===== src/rtl/sram_playback_reader.sv =====
// sram_playback_reader: reads recorded 4-bit key codes from SRAM in address order
// and replays them to the tone generator as timed notes, rests and gaps.
module sram_playback_reader #(
    parameter int ADDR_W       = 4,
    parameter int NOTE_CYCLES  = 16,
    parameter int GAP_CYCLES   = 4,
    parameter int SRAM_LATENCY = 1
) (
    input  logic              CLK,
    input  logic              RST,
    input  logic              Start,
    input  logic              Stop,
    input  logic              Loop,
    input  logic [3:0]        Din,
    output logic [ADDR_W-1:0] Addr,
    output logic              CE,
    output logic              RW,
    output logic [3:0]        Bin,
    output logic              EN,
    output logic              Busy,
    output logic              Done
);
    typedef enum logic [2:0] {IDLE, READ, WAIT, NOTE, REST, GAP, DONE} state_t;
    localparam int CW = $clog2(NOTE_CYCLES + GAP_CYCLES + SRAM_LATENCY + 1);
    localparam logic [CW-1:0] WAIT_LAST = CW'(SRAM_LATENCY - 1);
    localparam logic [CW-1:0] NOTE_LAST = CW'(NOTE_CYCLES - 1);
    localparam logic [CW-1:0] GAP_LAST  = CW'(GAP_CYCLES - 1);
    localparam logic [ADDR_W-1:0] ADDR_MAX = '1;
    state_t state, nxt;
    logic [CW-1:0] cnt;
    logic [ADDR_W-1:0] addr_n;
    logic [3:0] bin_n;
    logic last, fin, abort;
    always_comb begin
        last = (state == WAIT) ? cnt == WAIT_LAST : (state == GAP) ? cnt == GAP_LAST : cnt == NOTE_LAST;
        fin = last && ((state == WAIT && Din == 4'hf) || (state == GAP && Addr == ADDR_MAX));
        abort = Stop && state != IDLE;
        nxt = state;
        addr_n = Addr;
        bin_n = Bin;
        case (state)
            IDLE: nxt = (Start && !Stop) ? READ : IDLE;
            READ: nxt = WAIT;
            WAIT: if (last) begin
                nxt = (Din >= 4'd12) ? REST : NOTE;
                bin_n = (Din >= 4'd12) ? Bin : Din;
            end
            NOTE, REST: nxt = last ? GAP : state;
            GAP: if (last) begin
                nxt = READ;
                addr_n = Addr + 1'b1;
            end
            DONE: nxt = IDLE;
            default: nxt = IDLE;
        endcase
        // end marker or last address: restart or finish, always from address 0
        if (fin) begin
            nxt = Loop ? READ : DONE;
            addr_n = '0;
        end
        if (abort) begin
            nxt = IDLE;
            addr_n = '0;
        end
    end
    always_ff @(posedge CLK) begin
        if (RST) begin
            state <= IDLE;
            cnt <= '0;
            Addr <= '0;
            Bin <= '0;
            Done <= 1'b0;
        end else begin
            state <= nxt;
            cnt <= (nxt != state) ? '0 : cnt + 1'b1;
            Addr <= addr_n;
            Bin <= bin_n;
            Done <= (nxt == DONE) || abort;
        end
    end
    assign CE = state == READ;
    assign RW = 1'b0;
    assign EN = state == NOTE;
    assign Busy = state != IDLE;
endmodule


===== config.mk =====
export PLATFORM = asap7
export DESIGN_NAME = sram_playback_reader
export DESIGN_NICKNAME = d
export VERILOG_FILES = /design/src/rtl/sram_playback_reader.sv
export SDC_FILE = /design/constraint.sdc
export NUM_CORES = 1
export LEC_CHECK = 0
export BUFFER_PORTS_ARGS = -buffer_cell BUFx2_ASAP7_75t_R
export CORE_UTILIZATION = 49
export CORNER = TC
export DETAILED_ROUTE_END_ITERATION = 8
export GPL_ROUTABILITY_DRIVEN = 0
export PLACE_DENSITY = 0.69
export SYNTH_ARGS = -nofsm -noshare
export SYNTH_HDL_FRONTEND = slang
export SYNTH_SLANG_ARGS = --single-unit

===== constraint.sdc =====
# times in ps, capacitances in fF
create_clock -name CLK -period 400 [get_ports CLK]
set_input_delay 40 -clock CLK [delete_from_list [all_inputs] [get_ports CLK]]
set_output_delay 40 -clock CLK [all_outputs]
set_load 3 [all_outputs]

---- After elaboration in Yosys (flattened, before gate mapping) ----
Cells that the tools add are included.
cells by class
  $add $sub $neg .......................... 2
  magnitude comparators ................... 1
  eq/ne operators ......................... 11
  multiplexer cells ....................... 11
  bitwise logic cells ..................... 1
  reductions and logical operators ........ 16
operators with widths
  operator             number
  $mux 3               7
  $pmux 3 s5           1
  $eq 3x3->1 const B   3
  $eq 4x4->1 const B   2
  $eq 3x2->1 const B   2
  $add 5x1->5 const B  1
  $eq 5x2->1 const B   1
  $eq 5x4->1 const B   1
  $logic_and 1x1->1    5
  $logic_not 5->1      1
  $add 4x1->4 const B  1
  $ge 4x4->1 const B   1
  $reduce_or 2->1      2
  $eq 3x1->1 const B   1
  $logic_not 3->1      1
  $mux 1               3
  $ne 3x3->1           1
  $reduce_and 3->1     1
  $reduce_bool 3->1    1
  $reduce_or 3->1      1
  $logic_or 1x1->1     2
  $reduce_and 2->1     1
  $logic_not 1->1      1
  $not 1->1            1
storage, ports and cells
  flip-flop bits (word level) ............. 17
  input port bits ......................... 9
  output and inout port bits .............. 13

---- Longest topological paths before layout ----
Gate-level depths: netlist of the first run.
  word-level depth ........................ 9
  depth in mapped cells ................... 9
  mapped depth without buffers ............ 8

---- Worst setup path before layout of the first run ----
No wires, ideal clock.
  path type ............................... register -> register
  from .................................... register cnt[3]
  to ...................................... register cnt[2]
  data arrival time ....................... 326.4 ps
  slack ................................... 52.7 ps
  stages on the path, launching flop included .. 9
  path through ............................ DFFHQNx1 AND2x2 OR4x1 AND5x2 OA21x2 AO22x1 AO21x1 XNOR2x2 AND5x1
on the way
  word-level cells in the longest chain between the ends .. 9
  elaborated cells on any way between the ends .. 14
  those cells by class .................... 3 x eq/ne; 8 x mux; 3 x reduce/logical
RTL lines
  item                                             line        text
  start, declared                                  30          logic [CW-1:0] cnt;
  start signal, assigned                           75          cnt <= (nxt != state) ? '0 : cnt + 1'b1;
  $eq 5x4->1 / $eq 5x2->1 (equally long branches)  35          last = (state == WAIT) ? cnt == WAIT_LAST : (state == GAP) ? cnt == GAP_LAST : cnt == NOTE_LAST;
  $mux 1                                           35
  $mux 1 *                                         35
  $mux 3, on equally long branches                 49, 44, 48
  $pmux 3 s5                                       41          case (state)
  $mux 3 *                                         57          if (fin) begin
  $mux 3 *                                         61          if (abort) begin
  $ne 3x3->1 *                                     75
  $reduce_or 2->1 (no line) *                      n/a
Every way passes the cells marked *; elsewhere a longest branch is shown, timed or not.
A chain may end at the register's enable or synchronous reset.

---- Final worst setup path of the first run ----
  from .................................... register state[2]
  to ...................................... register cnt[3]
on the way
  word-level cells in the longest chain between the ends .. 9
  elaborated cells on any way between the ends .. 23
  those cells by class .................... 6 x eq/ne; 8 x mux; 9 x reduce/logical
RTL lines
  item                              line        text
  start, declared                   29          state_t state, nxt;
  start signal, assigned            74          state <= nxt;
  $eq 3x3->1                        35, 36, 41
  $mux 1 (2 in series)              35
  $mux 3, on equally long branches  49, 44, 48
  $pmux 3 s5                        41
  $mux 3                            57
  $mux 3                            61
  $ne 3x3->1 *                      75
  $reduce_or 2->1 (no line) *       n/a
Marks and branches as above.

==> metrics, run 1 <==
Setup TNS Final=0 ps; Hold WC Path Type=input pin to register; Slew @ Worst Pin=62.0 ps; post-layout min period=365 ps; Clock Latency Late Sink=between 40 and 50 ps; Num CTS Buffers=3; die area=just under 60 sq um; max-slew violations=0; final wirelength=between 200 and 300 um; #FFs+latches synth=17; Initial Util=roughly half; DR vias=between 1000 and 1500; syn avg cell area=0.119 sq um; Hold Fails Final Rpt=0; Die Wd=approximately 7.7 um; drt first pass iters=3; DPL Wire Length=approximately 240 um; CP Data Required Time=around 440 ps; clock sink count=17; Synth cell types=28; WL M2=~120 um; htree depth=1; Clock Skew=between 3 and 4 ps; Area growth syn-to-layout=17.1%; unrepaired setup endpoints after global routing=no; IO buf count=20; synthesis warning total=1; Antenna Violating Nets Remaining=0; fill cell count=between 150 and 200; Rows=20; CTS Root Cell=BUFx2; Tot GR Track Use=between 6 and 7%; number of setup buffers added after CTS=0; Nets=approximately 160; leakage power=about 17 nW; Via-to-Cell Ratio=6.29; largest net degree at the start of global routing=11; register area=~5.0 sq um; kind of critical path=register to register; Slew HR=slightly above 80%; Setup crit start kind=register; area of the multi-input gates=between 9 and 10 sq um; Yosys top cell area share=between 30% and 40%; post-CTS sizing=0; CP arrival=~400 ps; Netlist Area Pre-Place=15.6 sq um; first-pass GRT wire length=~530 um; Worst-path clk slew=around 30 ps; Final Cell Area=18.3 sq um; CP Max Fanout=7; grt total ovfl=0; Final setup viols=0; register area share after synthesis=about a third; Vert. Die Dim=~7.7 um; M4 wire length=around 20 um; most frequent cells in the layout=BUFx2 (24), INVx1 (20), DFFHQNx1 (17), AND3x1 (9); share of post-route cells with drive strength above 1=a little over a third; cell taking the most area after synthesis=DFFHQNx1; Post-CTS Hold Fix Bufs=0; WL per Instance=between 1.5 and 2 um; synth top area cells=DFFHQNx1 (32%), INVx1 (5.6%), OA211x2 (5.2%); Initial DRC Count=8; CP Capture Type=register; pwr dens=10800 mW/mm^2; status=finished clean; Post-Place Cell Area=18.0 sq um; CTS tree=done; vias in the first global route=roughly 1200; Tcrit/Tclk final=91.2%; M3 WL=around 150 um; Peak VDD IR=around 0.0058 V; most common cell after layout, fill and taps aside=BUFx2; DRC viols=0; core area=30.3 sq um; Clock Tree Buf Depth=2; Post-Syn Instances=approximately 130; syn_nets=141; MaxCap Viol Count=0; f_max=2740 MHz; Boundary Pins=22; antenna cells=0
worst max-delay path, cell delays in order (launching register included):
cell and delay, ps:
DFFHQNx1 72, BUFx3 35, OR3x1 42, OAI22x1 37
OA21x2 34, AO32x1 37, OA211x2 31, OR3x2 23
AND5x1 41
through the flow:
| stage | hold slack (ps) | instances | utilization, % | power (mW) | worst slack (ps) |
|---|---|---|---|---|---|
| after floorplan | 37.4 | 132 | - | 0.158 | 52.7 |
| after global placement | 56.6 | 190 | 59.4 | 0.172 | 36.3 |
| after detailed placement | 57.4 | 190 | 59.4 | 0.173 | 37.3 |
| after CTS | 4.73 | 194 | 60.4 | 0.198 | 36.9 |
| after global routing | 3.80 | 194 | 60.4 | 0.204 | 25.1 |
| final | 5.60 | 194 | 60.4 | 0.198 | 35.1 |
Yosys cell counts:
library cell	instances
BUFx2	3
NAND2x1	7
OA211x2	7
AND3x1	9
AND2x2	8
OA21x2	2
OAI21x1	5
AND5x1	3
AO21x1	6
INVx5	1
AO32x1	3
OR3x1	6
AO22x1	1
XOR2x2	2
TIELOx1	1
DFFHQNx1	17
OR4x1	2
BUFx6f	2
NOR2x1	8
OR5x1	1
AND5x2	1
XNOR2x2	2
OR2x2	4
OR3x2	1
AND4x1	6
AOI21x1	1
INVx1	20
OAI22x1	3
flip-flops by register name, summed over array words and instances, names as in the netlist:
register,count
Done,1
cnt,5
Bin,4
Addr,4
state,3
power by group:
part           internal [mW]  total (mW)  leakage, nW  switching [mW]
Clock                 0.0102      0.0264        0.273          0.0162
Sequential            0.0647      0.0729         3.75         0.00819
Combinational         0.0457      0.0985         12.7          0.0528
Total                  0.121       0.198         16.7          0.0771
routing by layer:
layer / vias up / part of all wire, % / global-route usage [%]
M6: 0 / 0 / 0
M2: 655 / 40 / 15.1
M4: 14 / 6.7 / 2.12
M1: 503 / - / -
M3: 49 / 49 / 13.1
M5: 0 / 3.7 / 2.60
M7: - / 0 / 0
final timing paths:
| check | endpoint | cells past startpoint | slack [ps] | startpoint |
|---|---|---|---|---|
| max | cnt[3]$_SDFF_PP0_ | 8 | 35 | state[2]$_SDFF_PP0_ |
| min | state[0]$_SDFF_PP0_ | 2 | 6 | RST |
| max reg2reg | cnt[3]$_SDFF_PP0_ | 8 | 35 | state[2]$_SDFF_PP0_ |
| min reg2reg | Addr[3]$_SDFFE_PP0P_ | 1 | 57 | Addr[3]$_SDFFE_PP0P_ |
cell type report:
cell class                      count  area share, %
Multi-Input combinational cell     88           50.0
Sequential cell                    17           27.1
Inverter                           21           5.33
Tie cell                            1          0.239
Timing Repair Buffer               23           9.39
Tap cell                           40           6.37
Clock buffer                        4           1.59
cell families (layout without fill, tap and decap cells):
logic type      after synthesis  in the layout  share of synthesized area [%]
buf+inv                      26             48                           9.51
simple gates                 56             56                           34.2
xor+xnor                      4              4                           4.10
compound gates               28             28                           20.2
other cells                   1              1                          0.280
flops                        17             17                           31.7
Power figures use the tool's default switching activity.
==> run 2: changes to the inputs <==
clock period = 440 ps   (was 400 ps; I/O delays follow)
==> metrics, run 2 (synthesis gave the netlist of run 1 again) <==
antenna cells=0 (unchanged); Num CTS Buffers=3 (unchanged); Antenna Violating Nets Remaining=0 (unchanged); CP Data Required Time=475 ps (+40 ps); status=finished clean; Tot GR Track Use=6.31% (-0.44 points); share of post-route cells with drive strength above 1=34.9% (-0.85 points); Clock Latency Late Sink=44 ps (about the same); htree depth=1 (unchanged); cell family with most CP delay=simple AND/OR/NAND/NOR gates; f_max=2620 MHz (-4.5%); Post-CTS Hold Fix Bufs=0 (unchanged); DRC viols=0 (unchanged); CTS Root Cell=BUFx2; pwr dens=9720 mW/mm^2 (-10%); Largest Register=cnt; Worst path max stage delay=94 ps (+21 ps); CP Capture Type=register; first-pass GRT wire length=486 um (-7.4%); Setup TNS Final=0 ps (unchanged); Clock Skew=3.09 ps (-0.691 ps); DPL Wire Length=243 um (+1.7%); Die Wd=7.65 um (unchanged); DR vias=1187 (-2.8%); most frequent cells in the layout=BUFx2 (24), INVx1 (20), DFFHQNx1 (17), AND3x1 (9); post-layout min period=382 ps (+17.3 ps); die area=58.5 sq um (unchanged); Crit-path slowest cell=DFFHQNx1; vias in the first global route=1122 (-6.2%); Worst-path clk slew=29 ps (about the same); Slew HR=70.9% (-9.8 points); Tcrit/Tclk final=86.9% (-4.4 points); most common cell after layout, fill and taps aside=BUFx2; unrepaired setup endpoints after global routing=no; CP arrival=417 ps (+17 ps); worst path cell trace=INVx5, OR4x1, AND5x2, OA21x2, AO22x1, AO21x1, XNOR2x2, AND5x1; Initial Util=51.6% (unchanged); Final setup viols=0 (unchanged); MaxCap Viol Count=0 (unchanged); clock sink count=17 (unchanged); Hold WC Path Type=input pin to register; leakage power=16.4 nW (-2.0%); Hold Fails Final Rpt=0 (unchanged); Nets=162 (-1.2%); Power, Total=0.176 mW (-11%); number of setup buffers added after CTS=0 (unchanged); post-CTS sizing=0 (unchanged); Peak VDD IR=0.00577 V (+0.34%); Via-to-Cell Ratio=6.18 (-1.8%); Slew @ Worst Pin=93.3 ps (+31.3 ps); CP Max Fanout=9 (+2); WL per Instance=1.56 um (+1.0%); final core utilization=59.8% (-0.58 points); max-slew violations=0 (unchanged); Rows=20 (unchanged); IO buf count=20 (unchanged); core area=30.3 sq um (unchanged); kind of critical path=register to register; Setup crit start kind=register; CTS tree=done; max FFs per register=5 (unchanged); Area growth syn-to-layout=15.9%; Worst Path Buf+Inv=1 (unchanged); Vert. Die Dim=7.65 um (unchanged); grt total ovfl=0 (unchanged); drt first pass iters=3 (unchanged); final wirelength=299 um (unchanged); Boundary Pins=22 (unchanged); largest net degree at the start of global routing=11 (unchanged); biggest regs=cnt x5, Addr x4, Bin x4; Clock Tree Buf Depth=2 (unchanged); Initial DRC Count=39 (+31)
-- run 2: cell types whose count changed in the layout (fill, tap and decap cells not counted) --
cell / delta
BUFx3: -2
-- run 2: where the power goes --
group	total [mW]	internal, mW	switching (mW)
clock	0.0234	0.00928	0.0142
sequential	0.0695	0.0588	0.0106
combinational	0.0834	0.0396	0.0437
-- run 2: cell type report --
| type | count | area [sq um] |
|---|---|---|
| fillers | 193 | 12.2 |
| multi-input cells | 88 | 9.16 |
| flip-flops and latches | 17 | 4.96 |
| repair buffers | 21 | 1.55 |
| well taps | 40 | 1.17 |
| inverters | 21 | 0.977 |
| clock buffers | 4 | 0.292 |
| tie cells | 1 | 0.0437 |
-- run 2: stage by stage --
stage	std cells	hold WS (ps)	cell area (sq um)	worst slack, ps
floorplan	132	41.4	15.6	92.7
global placement	188	56.6	17.8	64.2
detailed placement	188	58.1	17.8	58.5
CTS	192	11.4	18.1	60.5
global route	192	10.3	18.1	51.1
finish	192	12.9	18.1	57.8
-- run 2: path summary, 6_finish.rpt --
| check | startpoint | endpoint | slack [ps] | cells past startpoint |
|---|---|---|---|---|
| max reg2reg | state[1]$_SDFF_PP0_ | cnt[3]$_SDFF_PP0_ | 58 | 8 |
| max | state[1]$_SDFF_PP0_ | cnt[3]$_SDFF_PP0_ | 58 | 8 |
| min | RST | state[0]$_SDFF_PP0_ | 13 | 2 |
| min reg2reg | Addr[3]$_SDFFE_PP0P_ | Addr[3]$_SDFFE_PP0P_ | 57 | 1 |
-- run 2: per-layer routing --
metal / wire, um / track usage, %
M7: 0 / 0
M3: 144 / 12.5
M2: 115 / 14.3
M4: 28 / 1.84
M6: 0 / 0
M5: 10 / 2.09
==> run 3: changes to the inputs <==
CORE_ASPECT_RATIO = 2   (was not set)
CORE_UTILIZATION = 45   (was 49)
PLACE_DENSITY = 0.66   (was 0.69)
clock period = 339 ps   (was 440 ps; I/O delays follow)
==> metrics, run 3 (synthesis gave the netlist of run 1 again) <==
Post-CTS Hold Fix Bufs=0 (unchanged); Hold Worst Slack=0.349 ps (-12.6 ps); Tot GR Track Use=7.68% (+1.4 points); final setup margin=-14.4 ps (-72.2 ps); max-slew violations=0 (unchanged); grt total ovfl=0 (unchanged); Clock Tree Buf Depth=2 (unchanged); Initial DRC Count=10 (-74%); reg2reg setup slack=-14 ps (-72 ps); Rows=30 (+50%); Clock Skew=3.53 ps (+0.445 ps); CTS tree=done; DPL Wire Length=327 um (+35%); drt first pass iters=3 (unchanged); die area=63.8 sq um (+9.0%); f_max=2830 MHz (+8.1%); Hold WC Path Type=input pin to register; CP arrival=389 ps (-28 ps); Vert. Die Dim=10.3 um (+35%); biggest regs=cnt x5, Addr x4, Bin x4; Worst-path clk slew=32 ps (+2 ps); Initial Util=47.1% (-4.5 points); Worst path max stage delay=66 ps (-28 ps); Die Wd=6.17 um (-19%); # placed instances=235 (+25%); final wirelength=399 um (+33%); Hold Path End=state[0]$_SDFF_PP0_; Largest Register=cnt; CP Capture Type=register; reg-to-reg critical path endpoint=cnt[2]$_SDFF_PP0_; Power, Total=0.273 mW (+55%); startpoint of the worst hold path=RST; kind of critical path=register to register; Final setup viols=5 (+5); CP Data Required Time=375 ps (-100 ps); Crit-path slowest cell=DFFHQNx1; unrepaired setup endpoints after global routing=yes; max FFs per register=5 (unchanged); core area=33.2 sq um (+9.6%); WL per Instance=1.61 um (+3.3%); CP Max Fanout=5 (-4); share of post-route cells with drive strength above 1=48.4% (+14 points); Via-to-Cell Ratio=5.38 (-13%); setup slack at placement=-11.4 ps (-69.9 ps); Tcrit/Tclk final=104% (+17 points); clock sink count=17 (unchanged); Peak VDD IR=0.00278 V (-52%); RR Startpoint=cnt[3]$_SDFF_PP0_; MaxCap Viol Count=0 (unchanged); Slew HR=78.7% (+7.8 points); M4 wire length=21 um (-25%); CTS Root Cell=BUFx2; most common cell after layout, fill and taps aside=BUFx3; fill cell count=198 (+2.6%); Num CTS Buffers=3 (unchanged); leakage power=23.3 nW (+42%); worst reg-to-reg path cell count=8 (unchanged); final instance count without filler cells=248 (+29%); WHS Path Cells=2 (unchanged); post-layout min period=353 ps (-28.8 ps); Setup crit start kind=register; pwr dens=12400 mW/mm^2 (+28%); WL M2=104 um (-9.6%); antenna cells=0 (unchanged); IO buf count=20 (unchanged); Area growth syn-to-layout=40.6%; first-pass GRT wire length=590 um (+21%); Worst Path Buf+Inv=0 (-1); Hold Fails Final Rpt=0 (unchanged); DRC viols=0 (unchanged); Boundary Pins=22 (unchanged); violated checks=negative setup slack; Antenna Violating Nets Remaining=0 (unchanged); largest net degree at the start of global routing=11 (unchanged); status=finished, violations left; htree depth=1 (unchanged); post-CTS sizing=0 (unchanged); worst path cell trace=AND2x2, OR4x1, AND5x2, OA21x2, AO22x2, AO21x1, XNOR2x2, AND5x1; most frequent cells in the layout=BUFx3 (37), BUFx2 (24), INVx1 (20), DFFHQNx1 (17), AND3x1 (9); Nets=198 (+22%); Clock Latency Late Sink=46 ps (+2 ps); cell family with most CP delay=simple AND/OR/NAND/NOR gates; Setup TNS Final=-43.8 ps (-43.8 ps); Slew @ Worst Pin=68.2 ps (-25.1 ps); DR vias=1335 (+12%); vias in the first global route=1368 (+22%); top sig layer=M5; M3 WL=246 um (+71%)
-- run 3: area by class of cell --
type                    count  area [sq um]  area share (%)
clock buffers               4         0.292            1.33
inverters                  21         0.977            4.44
multi-input cells          88          9.29            42.2
flip-flops and latches     17          4.96            22.5
well taps                  60          1.75            7.95
tie cells                   1        0.0437           0.199
repair buffers             57          4.69            21.3
-- run 3: worst reg2reg max path, stage by stage (launching register included) --
cell and delay (ps):
DFFHQNx1 66, AND2x2 30, OR4x1 47, AND5x2 34, OA21x2 30, AO22x2 28
AO21x1 29, XNOR2x2 38, AND5x1 42
-- run 3: how the worst max path moves through the flow --
stage | startpoint | endpoint | depth (start not counted)
after floorplan | cnt[3]$_SDFF_PP0_ | cnt[2]$_SDFF_PP0_ | 8
after global placement | cnt[3]$_SDFF_PP0_ | cnt[2]$_SDFF_PP0_ | 8
after detailed placement | cnt[3]$_SDFF_PP0_ | cnt[2]$_SDFF_PP0_ | 8
after CTS | cnt[2]$_SDFF_PP0_ | cnt[2]$_SDFF_PP0_ | 8
after global routing | cnt[3]$_SDFF_PP0_ | cnt[2]$_SDFF_PP0_ | 8
final | cnt[3]$_SDFF_PP0_ | cnt[2]$_SDFF_PP0_ | 8
-- run 3: power breakdown --
group / leakage, nW / internal (mW) / switching, mW
logic: 19.2 / 0.0813 / 0.0768
registers: 3.75 / 0.0763 / 0.00694
clock network: 0.273 / 0.0121 / 0.0195
total: 23.3 / 0.170 / 0.103
-- run 3: per-layer routing --
metal,global-route usage (%),vias to the layer above
M4,1.83,23
M5,3.95,0
M7,0,-
M2,10.8,685
M1,-,571
M6,0,0
M3,19.3,56
-- run 3: through the flow --
stage	area (sq um)	util, %
floorplan	15.8	-
global placement	20.9	62.9
detailed placement	20.9	62.9
CTS	21.4	64.3
global route	22.0	66.2
finish	22.0	66.2
-- run 3: what timing repair did --
action | in CTS | in global routing
pin swaps | 4 | 10
setup endpoints to repair | 5 | 5
hold endpoints to repair | 0 | 0
setup buffers | 2 | 7
